### src/rtl/switch_nport.sv
// switch_nport: N-port packet switch with one packet FIFO per input,
// a round-robin arbiter per output, multicast delivery and a registered
// output stage that holds under downstream backpressure.
//
// Handshakes: a transfer happens on a rising edge where valid and ready
// are both high. The source may raise valid at any time; ready never
// depends on valid in the same cycle (ready_in is a function of FIFO
// occupancy only).
module switch_nport #(
  parameter int NUM_PORTS  = 4,
  parameter int DATA_WIDTH = 8,
  parameter int FIFO_DEPTH = 4
) (
  input  logic                            clk,
  input  logic                            rst,
  input  logic [NUM_PORTS-1:0]            valid_in,
  output logic [NUM_PORTS-1:0]            ready_in,
  input  logic [NUM_PORTS*NUM_PORTS-1:0]  source_in,
  input  logic [NUM_PORTS*NUM_PORTS-1:0]  target_in,
  input  logic [NUM_PORTS*DATA_WIDTH-1:0] data_in,
  output logic [NUM_PORTS-1:0]            valid_out,
  input  logic [NUM_PORTS-1:0]            ready_out,
  output logic [NUM_PORTS*NUM_PORTS-1:0]  source_out,
  output logic [NUM_PORTS*NUM_PORTS-1:0]  target_out,
  output logic [NUM_PORTS*DATA_WIDTH-1:0] data_out
);

  localparam int N  = NUM_PORTS;
  localparam int DW = DATA_WIDTH;
  localparam int AW = $clog2(FIFO_DEPTH);
  localparam int CW = AW + 1;
  localparam int PW = $clog2(NUM_PORTS);

  // Packet storage, one FIFO per input port
  logic [N-1:0]  src_mem [N][FIFO_DEPTH];
  logic [N-1:0]  tgt_mem [N][FIFO_DEPTH];
  logic [DW-1:0] dat_mem [N][FIFO_DEPTH];

  logic [AW-1:0] wr_ptr  [N];
  logic [AW-1:0] rd_ptr  [N];
  logic [AW-1:0] rd_next [N];
  logic [CW-1:0] count   [N];
  logic [N-1:0]  rem     [N];   // outputs still owed by the head packet
  logic [N-1:0]  rem_left[N];   // rem after this cycle's grants

  logic [N-1:0]  head_src[N];
  logic [N-1:0]  head_tgt[N];
  logic [DW-1:0] head_dat[N];

  logic [N-1:0]  empty;
  logic [N-1:0]  full;
  logic [N-1:0]  push;
  logic [N-1:0]  pop;

  logic [PW-1:0] ptr      [N];  // round-robin pointer per output
  logic [N-1:0]  grant    [N];  // grant[o][i]: output o serves input i
  logic [N-1:0]  gmask    [N];  // gmask[i][o]: transpose of grant
  logic [N-1:0]  any_grant;
  logic [PW-1:0] grant_idx[N];

  // FIFO status, head view and ingress acceptance; target==0 is
  // handshaken but never stored
  always_comb begin
    for (int p = 0; p < N; p++) begin
      empty[p]    = (count[p] == '0);
      full[p]     = (count[p] == CW'(FIFO_DEPTH));
      ready_in[p] = !full[p];
      push[p]     = valid_in[p] && !full[p] && (|target_in[p*N +: N]);
      rd_next[p]  = rd_ptr[p] + AW'(1);
      head_src[p] = src_mem[p][rd_ptr[p]];
      head_tgt[p] = tgt_mem[p][rd_ptr[p]];
      head_dat[p] = dat_mem[p][rd_ptr[p]];
    end
  end

  // Per-output round-robin arbitration, first requester at or after ptr
  always_comb begin
    for (int o = 0; o < N; o++) begin
      grant[o]     = '0;
      any_grant[o] = 1'b0;
      grant_idx[o] = '0;
      if (!valid_out[o] || ready_out[o]) begin
        for (int k = 0; k < N; k++) begin
          if (!any_grant[o] && !empty[(int'(ptr[o]) + k) % N] &&
              rem[(int'(ptr[o]) + k) % N][o]) begin
            grant[o][(int'(ptr[o]) + k) % N] = 1'b1;
            any_grant[o] = 1'b1;
            grant_idx[o] = PW'((int'(ptr[o]) + k) % N);
          end
        end
      end
    end
  end

  // Collect grants per input; the head pops once every target is served
  always_comb begin
    for (int i = 0; i < N; i++) begin
      for (int o = 0; o < N; o++) begin
        gmask[i][o] = grant[o][i];
      end
      rem_left[i] = rem[i] & ~gmask[i];
      pop[i]      = !empty[i] && (|gmask[i]) && (rem_left[i] == '0);
    end
  end

  // Packet payload write; contents are qualified by count, so no reset
  always_ff @(posedge clk) begin
    for (int p = 0; p < N; p++) begin
      if (push[p]) begin
        src_mem[p][wr_ptr[p]] <= source_in[p*N +: N];
        tgt_mem[p][wr_ptr[p]] <= target_in[p*N +: N];
        dat_mem[p][wr_ptr[p]] <= data_in[p*DW +: DW];
      end
    end
  end

  // FIFO pointers, occupancy and the pending-output mask of each head
  always_ff @(posedge clk or posedge rst) begin
    if (rst) begin
      for (int p = 0; p < N; p++) begin
        wr_ptr[p] <= '0;
        rd_ptr[p] <= '0;
        count[p]  <= '0;
        rem[p]    <= '0;
      end
    end else begin
      for (int p = 0; p < N; p++) begin
        if (push[p]) wr_ptr[p] <= wr_ptr[p] + AW'(1);
        if (pop[p])  rd_ptr[p] <= rd_next[p];
        case ({push[p], pop[p]})
          2'b10:   count[p] <= count[p] + CW'(1);
          2'b01:   count[p] <= count[p] - CW'(1);
          default: count[p] <= count[p];
        endcase
        // A new head loads its target the same edge the old one leaves
        if (pop[p]) begin
          if (count[p] > CW'(1))  rem[p] <= tgt_mem[p][rd_next[p]];
          else if (push[p])       rem[p] <= target_in[p*N +: N];
          else                    rem[p] <= '0;
        end else if (empty[p] && push[p]) begin
          rem[p] <= target_in[p*N +: N];
        end else begin
          rem[p] <= rem_left[p];
        end
      end
    end
  end

  // Output registers and arbiter pointers
  always_ff @(posedge clk or posedge rst) begin
    if (rst) begin
      for (int o = 0; o < N; o++) ptr[o] <= '0;
      valid_out  <= '0;
      source_out <= '0;
      target_out <= '0;
      data_out   <= '0;
    end else begin
      for (int o = 0; o < N; o++) begin
        if (any_grant[o]) begin
          if (grant_idx[o] == PW'(N - 1)) ptr[o] <= '0;
          else                            ptr[o] <= grant_idx[o] + PW'(1);
          valid_out[o]          <= 1'b1;
          source_out[o*N +: N]  <= head_src[grant_idx[o]];
          target_out[o*N +: N]  <= head_tgt[grant_idx[o]];
          data_out[o*DW +: DW]  <= head_dat[grant_idx[o]];
        end else if (ready_out[o]) begin
          valid_out[o] <= 1'b0;
        end
      end
    end
  end

endmodule

### config.mk
export PLATFORM = asap7
export DESIGN_NAME = switch_nport
export DESIGN_NICKNAME = d
export VERILOG_FILES = /design/src/rtl/switch_nport.sv
export SDC_FILE = /design/constraint.sdc
export NUM_CORES = 1
export LEC_CHECK = 0
export ABC_CLOCK_PERIOD_IN_PS = 860
export BUFFER_PORTS_ARGS = -buffer_cell BUFx2_ASAP7_75t_R
export CAP_MARGIN = 20
export CORE_MARGIN = 1
export CORE_UTILIZATION = 50
export CORNER = BC
export CTS_BUF_LIST = BUFx4_ASAP7_75t_R BUFx8_ASAP7_75t_R
export DETAILED_ROUTE_END_ITERATION = 12
export PLACE_DENSITY = 0.7
export SLEW_MARGIN = 40
export SYNTH_ARGS = -nofsm -noshare
export SYNTH_HDL_FRONTEND = slang
export SYNTH_SLANG_ARGS = --single-unit
### constraint.sdc
# times in ps, capacitances in fF
create_clock -name clk -period 860 [get_ports clk]
set_input_delay 86 -clock clk [delete_from_list [all_inputs] [get_ports clk]]
set_output_delay 86 -clock clk [all_outputs]
set_load 0.5 [all_outputs]
==> results of run 1 <==
final timing paths:
kind	slack, ps	cells past startpoint	end
setup / recovery	387	11	data_out[18]
hold / removal	29	2	source_out[5]
setup reg to reg	387	11	data_out[18]
hold reg to reg	40	1	data_out[14]
max in group asynchronous	704	5	target_out[12]
min in group clk	36	2	dat_mem[0][25]
cells by family after synthesis:
| logic type | count (synthesis) |
|---|---|
| xor gates and xnor gates | 33 |
| other | 1 |
| DFF | 376 |
| and+or+nand+nor | 838 |
| AOI/OAI and AO/OA | 928 |
| buffers and inverters | 409 |
routing by layer:
layer	share of wire [%]	up-vias	wire, µm
M1	-	9090	-
M2	36	13213	2830
M3	47	1823	3630
M4	12	253	944
M5	4.5	8	351
M6	0.052	2	4
M7	0	-	0
cells in the final DEF, fill, tap and decap left out, types with 23 or more instances in the layout:
cell type and n:
OR2x2 64, AND3x1 48, DFFHQNx1 256, BUFx2 145, NAND2x1 146, AO32x1 23, OR3x1 78, NOR2x1 351
OA211x2 167, AOI21x1 61, INVx1 230, XNOR2x2 28, OAI21x1 25, DFFASRHQNx1 120, BUFx8 52, AND2x2 79
AO21x1 458, OA21x2 94, TIEHIx1 120, AO221x1 30, AND4x1 28, AOI211x1 29
stage by stage:
| step | instances | hold WS (ps) | setup slack, ps |
|---|---|---|---|
| 2_1_floorplan | 2704 | 38.0 | 525 |
| 5_1_grt | 2999 | 26.2 | 375 |
| 4_1_cts | 2994 | 25.4 | 393 |
| 3_3_place_gp | 2908 | 39.4 | 401 |
| 3_5_place_dp | 2916 | 39.6 | 398 |
| 6_report | 2999 | 28.8 | 387 |
sequential cells by signal, indices dropped and copies added (netlist names), 8 cells and up:
register	cells
tgt_mem	64
wr_ptr	8
rd_ptr	8
data_out	32
ptr	8
rem	16
target_out	16
dat_mem	128
src_mem	64
source_out	16
count	12
cell type report:
cell class / count / share of cell area (%)
multi-input combinational: 1799 / 51.9
sequential: 376 / 34.7
timing repair buffer: 164 / 3.85
clock buffer: 66 / 3.04
inverter: 229 / 2.90
tap: 233 / 1.96
tie: 120 / 1.51
clock inverter: 12 / 0.206
==> out/metrics.yaml, run 1 <==
setup_path:
  r2r-start: "ptr[2]"
  setup.worst_path.start_class: "register"
  path_class: "register to register"
  crit_slowest_cell: "DFFASRHQNx1"
  worstPathRequired_ps: 911
  cp-startpoint: "ptr[2]"
  crit_buf_inv: 2
  critPathMaxFanout: 46
  cp_cell_sequence: "INVx1, OA21x2, AO32x2, OAI21x1, AO32x1, BUFx3, NAND2x1, OA21x2, NAND2x1, OA211x2, AOI21x1"
  cpPeakStageDelay_ps: 85
  crit_family: "compound AO/OA/AOI/OAI gates"
  crit_path_end_kind: "register"
  arrival_ps: 524
timing:
  maxSlewHeadroom_pct: 41.8
  final_max_slew_viol_count: 0
  finalHoldViolations: 0
  rsz0062_at_grt: "no"
  fmax_mhz: 2110
  fin_setup_tns_ps: 0
  worst_pin_slew_ps: 186
  period_share_pct: 55.0
  period_needed_ps: 473
  finalSetupViolCount: 0
  fin_skew_ps: 5.16
global_routing:
  grt_util_m2_pct: 28.2
  grtUsagem4_pct: 3.51
  grt_pass1_vias: 21006
  grt_busiest_layer: "M2"
  grt_max_degree: 53
  grt_use_total_pct: 12.0
  grt_pass1_wl_um: 11600
  use_m3_pct: 23.5
  grt_overflow: 0
placement:
  port_buffers: 145
  dpl_cell_area_um2: 335
  dp_hpwl_um: 5590
  place_congestion: 0.655
floorplan:
  dieArea_um2: 754
  io_pins: 146
  core_um2: 637
  die_h_um: 27.5
  initial_utilization_pct: 50.8
  rows: 93
  die_w_um: 27.5
yosys:
  yosysMostFrequentCell: "AO21x1"
  synth_comb_area_leader: "compound AO/OA/AOI/OAI gates"
  synth_simple_gate_area_share_pct: 23.3
  synth_top_cell_by_area: "DFFHQNx1"
  async_flop_share_pct: 31.9
  synthAdderAreaFrac_pct: 0
  yosysTopAreaCellShare_pct: 23.0
  synth_top_flop_cell: "DFFHQNx1"
  ys_seq_elements: 376
  ys_warn_count: 1
  avgSynthCellArea_um2: 0.125
  synth_compound_area_share_pct: 30.5
  synth_area_leaders: "DFFHQNx1 (23%), DFFASRHQNx1 (14%), AO21x1 (12%)"
  synth-xor-area-share_pct: 1.65
  ys_types: 50
  syn_area_um2: 324
  synth_commonest_cells: "AO21x1 (458), NOR2x1 (351), DFFHQNx1 (256)"
  syn_inst: 2585
  synth-seq-area-share_pct: 37.1
finish:
  drive_gt1_share_pct: 26.1
  area_delta_synth_final_pct: 6.99
  multi_input_area_um2: 180
  layout.nets: 2809
  seqCellArea_um2: 120
  final_area_um2: 347
  antenna_cells: 0
  fillCellCount: 3345
  final_util_pct: 54.4
clock_network:
  insertion_delay_ps: 67
  postCtsHoldBufs: 0
  cts_setup_buffers: 0
  path_clk_slew_ps: 12
  htreeDepth: 2
  cts_buffer_depth: 3
  cts_root_buf: "BUFx8"
  cts_sinks: 376
  cts_buffers: 45
  ctsResizeCount: 0
  cts_tree: "done"
detailed_routing:
  drc_errors: 0
  first_pass_iters: 4
  drt-wirelength-per-cell_um: 2.59
  ant_nets: 0
  drt_iter0_drc: 762
  routed_via_density: 8.13
  routed_wl_um: 7760
  via_count: 24389
status:
  outcome: "finished, final reports clean"
hold_path:
  hold_class: "primary input to asynchronous set/reset pin"
run:
  cap_violations: 0
Power of run 1 is left out: the tool's default activity adds up to more than one toggle a clock period on the data nets, which glitch-free logic cannot reach.
==> run 2: changes to the inputs <==
ABC_AREA = 1   (was not set)
ABC_CLOCK_PERIOD_IN_PS = 430   (was 860)
PLACE_DENSITY = 0.72   (was 0.7)
clock period = 430 ps   (was 860 ps; I/O delays follow)
==> run 2 against run 1 <==
Against the previous run:
- sequential cell count unchanged
- routed wire length increased by 9.8%
- synthesized cell count rose by 17%
- fmax is 18% higher
- via count increased by 11%
- clock skew decreased by 0.097 ps
- die area is 9.6% higher
- non-clock buffer count up 73
- clock-buffer cell count is 2 higher
- synthesized area increased by 10%
- design area rose by 12%
==> out/metrics.yaml, run 2 <==
setup_path:
  critPathMaxFanout: 47  # +2.2%
  worstPathRequired_ps: 489  # -422 ps
  r2r-start: "ptr[2]"
  arrival_ps: 459  # -66 ps
  rrSetupSlack_ps: 30  # -356 ps
  r2r_cells: 14  # +3
  path_class: "register to register"
  crit_path_end_kind: "register"
  setup.worst_path.start_class: "register"
  reg2reg_to: "data_out[22]"
clock_network:
  cts_sinks: 376  # unchanged
  cts_tree: "done"
  cts_root_buf: "BUFx8"
  cts_buffers: 47  # +4.4%
  insertion_delay_ps: 68  # about the same
  htreeDepth: 2  # unchanged
  path_clk_slew_ps: 12  # about the same
  cts_buffer_depth: 3  # unchanged
  cts_setup_buffers: 0  # unchanged
yosys:
  yosysMostFrequentCell: "AO21x1"
  synth_area_leaders: "DFFHQNx1 (21%), DFFASRHQNx1 (13%), AO21x1 (12%)"
  synth_commonest_cells: "AO21x1 (495), NAND2x1 (425), NOR2x1 (412)"
  synth_simple_gate_area_share_pct: 27.6  # +4.3 points
  synthAdderAreaFrac_pct: 0  # unchanged
  ys_warn_count: 1  # unchanged
  synth_compound_area_share_pct: 29.0  # -1.5 points
  ys_types: 37  # -26%
  async_flop_share_pct: 31.9  # unchanged
  avgSynthCellArea_um2: 0.118  # -5.4%
  synth_top_flop_cell: "DFFHQNx1"
  yosysTopAreaCellShare_pct: 20.9  # -2.2 points
  synth_comb_area_leader: "compound AO/OA/AOI/OAI gates"
  synth-seq-area-share_pct: 33.6  # -3.5 points
  syn_inst: 3019  # +17%
  ys_seq_elements: 376  # unchanged
  syn_area_um2: 358  # +10%
  synth_top_cell_by_area: "DFFHQNx1"
  synth-xor-area-share_pct: 1.03  # -0.62 points
finish:
  largest_reg_flops: 128  # unchanged
  fillCellCount: 3724  # +11%
  drive_gt1_share_pct: 20.1  # -6.0 points
  antenna_cells: 0  # unchanged
  final_cell_mix: "AO21x1 (495), NAND2x1 (424), NOR2x1 (412)"
  final_util_pct: 55.0  # +0.61 points
  layout.nets: 3340  # +19%
  area_delta_synth_final_pct: 8.52
  final_common_cell: "AO21x1"
detailed_routing:
  wirelength_m2_um: 3070  # +8.6%
  routed_wl_um: 8530  # +9.8%
  drc_errors: 0  # unchanged
  wl_m3_um: 4280  # +18%
  ant_nets: 0  # unchanged
  m4_length_um: 912  # -3.4%
  routed_via_density: 7.62  # -6.3%
  drt-wirelength-per-cell_um: 2.40  # -7.2%
  drt_iter0_drc: 628  # -18%
  via_count: 27026  # +11%
  first_pass_iters: 4  # unchanged
floorplan:
  core_um2: 706  # +11%
  initial_utilization_pct: 50.7  # -0.15 points
  io_pins: 146  # unchanged
  rows: 98  # +5.4%
  die_w_um: 28.7  # +4.7%
  die_h_um: 28.7  # +4.7%
  dieArea_um2: 826  # +9.6%
timing:
  fin_skew_ps: 5.06  # -0.0966 ps
  finalHoldViolations: 0  # unchanged
  period_share_pct: 92.9  # +38 points
  fmax_mhz: 2500  # +18%
  final_max_slew_viol_count: 0  # unchanged
  maxSlewHeadroom_pct: 45.7  # +3.9 points
  rsz0062_at_grt: "no"
  worst_pin_slew_ps: 174  # -12.4 ps
  fin_setup_tns_ps: 0  # unchanged
  finalSetupViolCount: 0  # unchanged
  period_needed_ps: 400  # -73.5 ps
global_routing:
  grt_max_degree: 60  # +13%
  grt_pass1_wl_um: 13000  # +12%
  grt_pass1_vias: 24540  # +17%
  grt_use_total_pct: 12.1  # +0.16 points
  grt_overflow: 0  # unchanged
placement:
  port_buffers: 145  # unchanged
  dp_hpwl_um: 6320  # +13%
  place_congestion: 0.644  # -1.7%
run:
  cap_violations: 0  # unchanged
status:
  outcome: "finished, final reports clean"
hold_path:
  hold_class: "primary input to asynchronous set/reset pin"
## run 2: cell count changes in the layout (fill, tap and decap cells not counted), moves of 37 or more
| cell | previous run | this run |
|---|---|---|
| NAND2x1 | 146 | 424 |
| INVx1 | 230 | 388 |
| OA211x2 | 167 | 9 |
| OA21x2 | 94 | 185 |
| AOI21x1 | 61 | 138 |
| OR3x1 | 78 | 1 |
| OAI21x1 | 25 | 88 |
| NOR2x1 | 351 | 412 |
| AOI22x1 | 2 | 50 |
| OR2x2 | 64 | 17 |
| BUFx2 | 145 | 187 |
| AND2x2 | 79 | 39 |
| AO21x1 | 458 | 495 |
## run 2: logic make-up (layout without fill, tap and decap cells)
family | Yosys count | in the layout
other cells | 1 | 120
compound gates | 1014 | 1014
xor+xnor | 23 | 23
buf+inv | 566 | 730
simple gates | 1039 | 1039
flops | 376 | 376
## run 2: timing repair
item,CTS,global route
resized for setup,0,0
endpoints found under the hold margin,116,27
hold buffers,41,1
## run 2: final cells by class
type	instances	area (µm²)	share of cell area, %
tie	120	5.25	1.35
multi-input combinational	2076	206	53.1
clock buffer	68	11.1	2.86
tap	246	7.17	1.85
sequential	376	120	31.0
clock inverter	17	1.17	0.301
inverter	408	18.4	4.74
timing repair buffer	237	18.8	4.83
## run 2: how the worst max path moves through the flow
| stage | depth (start not counted) | to | slack [ps] | startpoint |
|---|---|---|---|---|
| 4_1_cts | 17 | count[6] | 46 | ptr[2] |
| 3_3_place_gp | 17 | count[6] | 54 | ptr[2] |
| 2_1_floorplan | 15 | count[9] | 96 | ptr[6] |
| 6_report | 14 | data_out[22] | 30 | ptr[2] |
| 3_5_place_dp | 15 | count[9] | 49 | ptr[2] |
| 5_1_grt | 14 | data_out[21] | 24 | ptr[2] |
## run 2: per-layer routing
layer,GRT usage [%],vias up,part of all wire (%)
M5,2.53,2,3.0
M4,2.76,224,11
M1,-,10176,-
M2,28.1,14879,36
M3,25.5,1743,50
M7,0.0269,-,0.023
M6,0,2,0
## run 2: worst max-delay path: stages (launching register included)
cell and delay [ps]:
DFFASRHQNx1 70, BUFx3 35, NOR2x2 25, NOR2x2 18, INVx3 10, AOI21x1 11, NOR2x1 28, INVx1 36
AO21x1 20, AND3x2 26, BUFx6f 27, NOR2x1 16, AO21x1 20, AOI22x1 12, AOI21x1 9
## run 2: metrics by stage
stage	area, µm²	setup slack [ps]	std cells	hold slack (ps)
final	388	30.4	3548	3.09
after global routing	388	23.8	3548	0.650
after CTS	388	46.0	3546	0.160
after detailed placement	372	48.6	3420	39.3
after global placement	372	54.2	3420	39.6
after floorplan	363	96.2	3138	38.3
Power of run 2 is left out for the same reason.
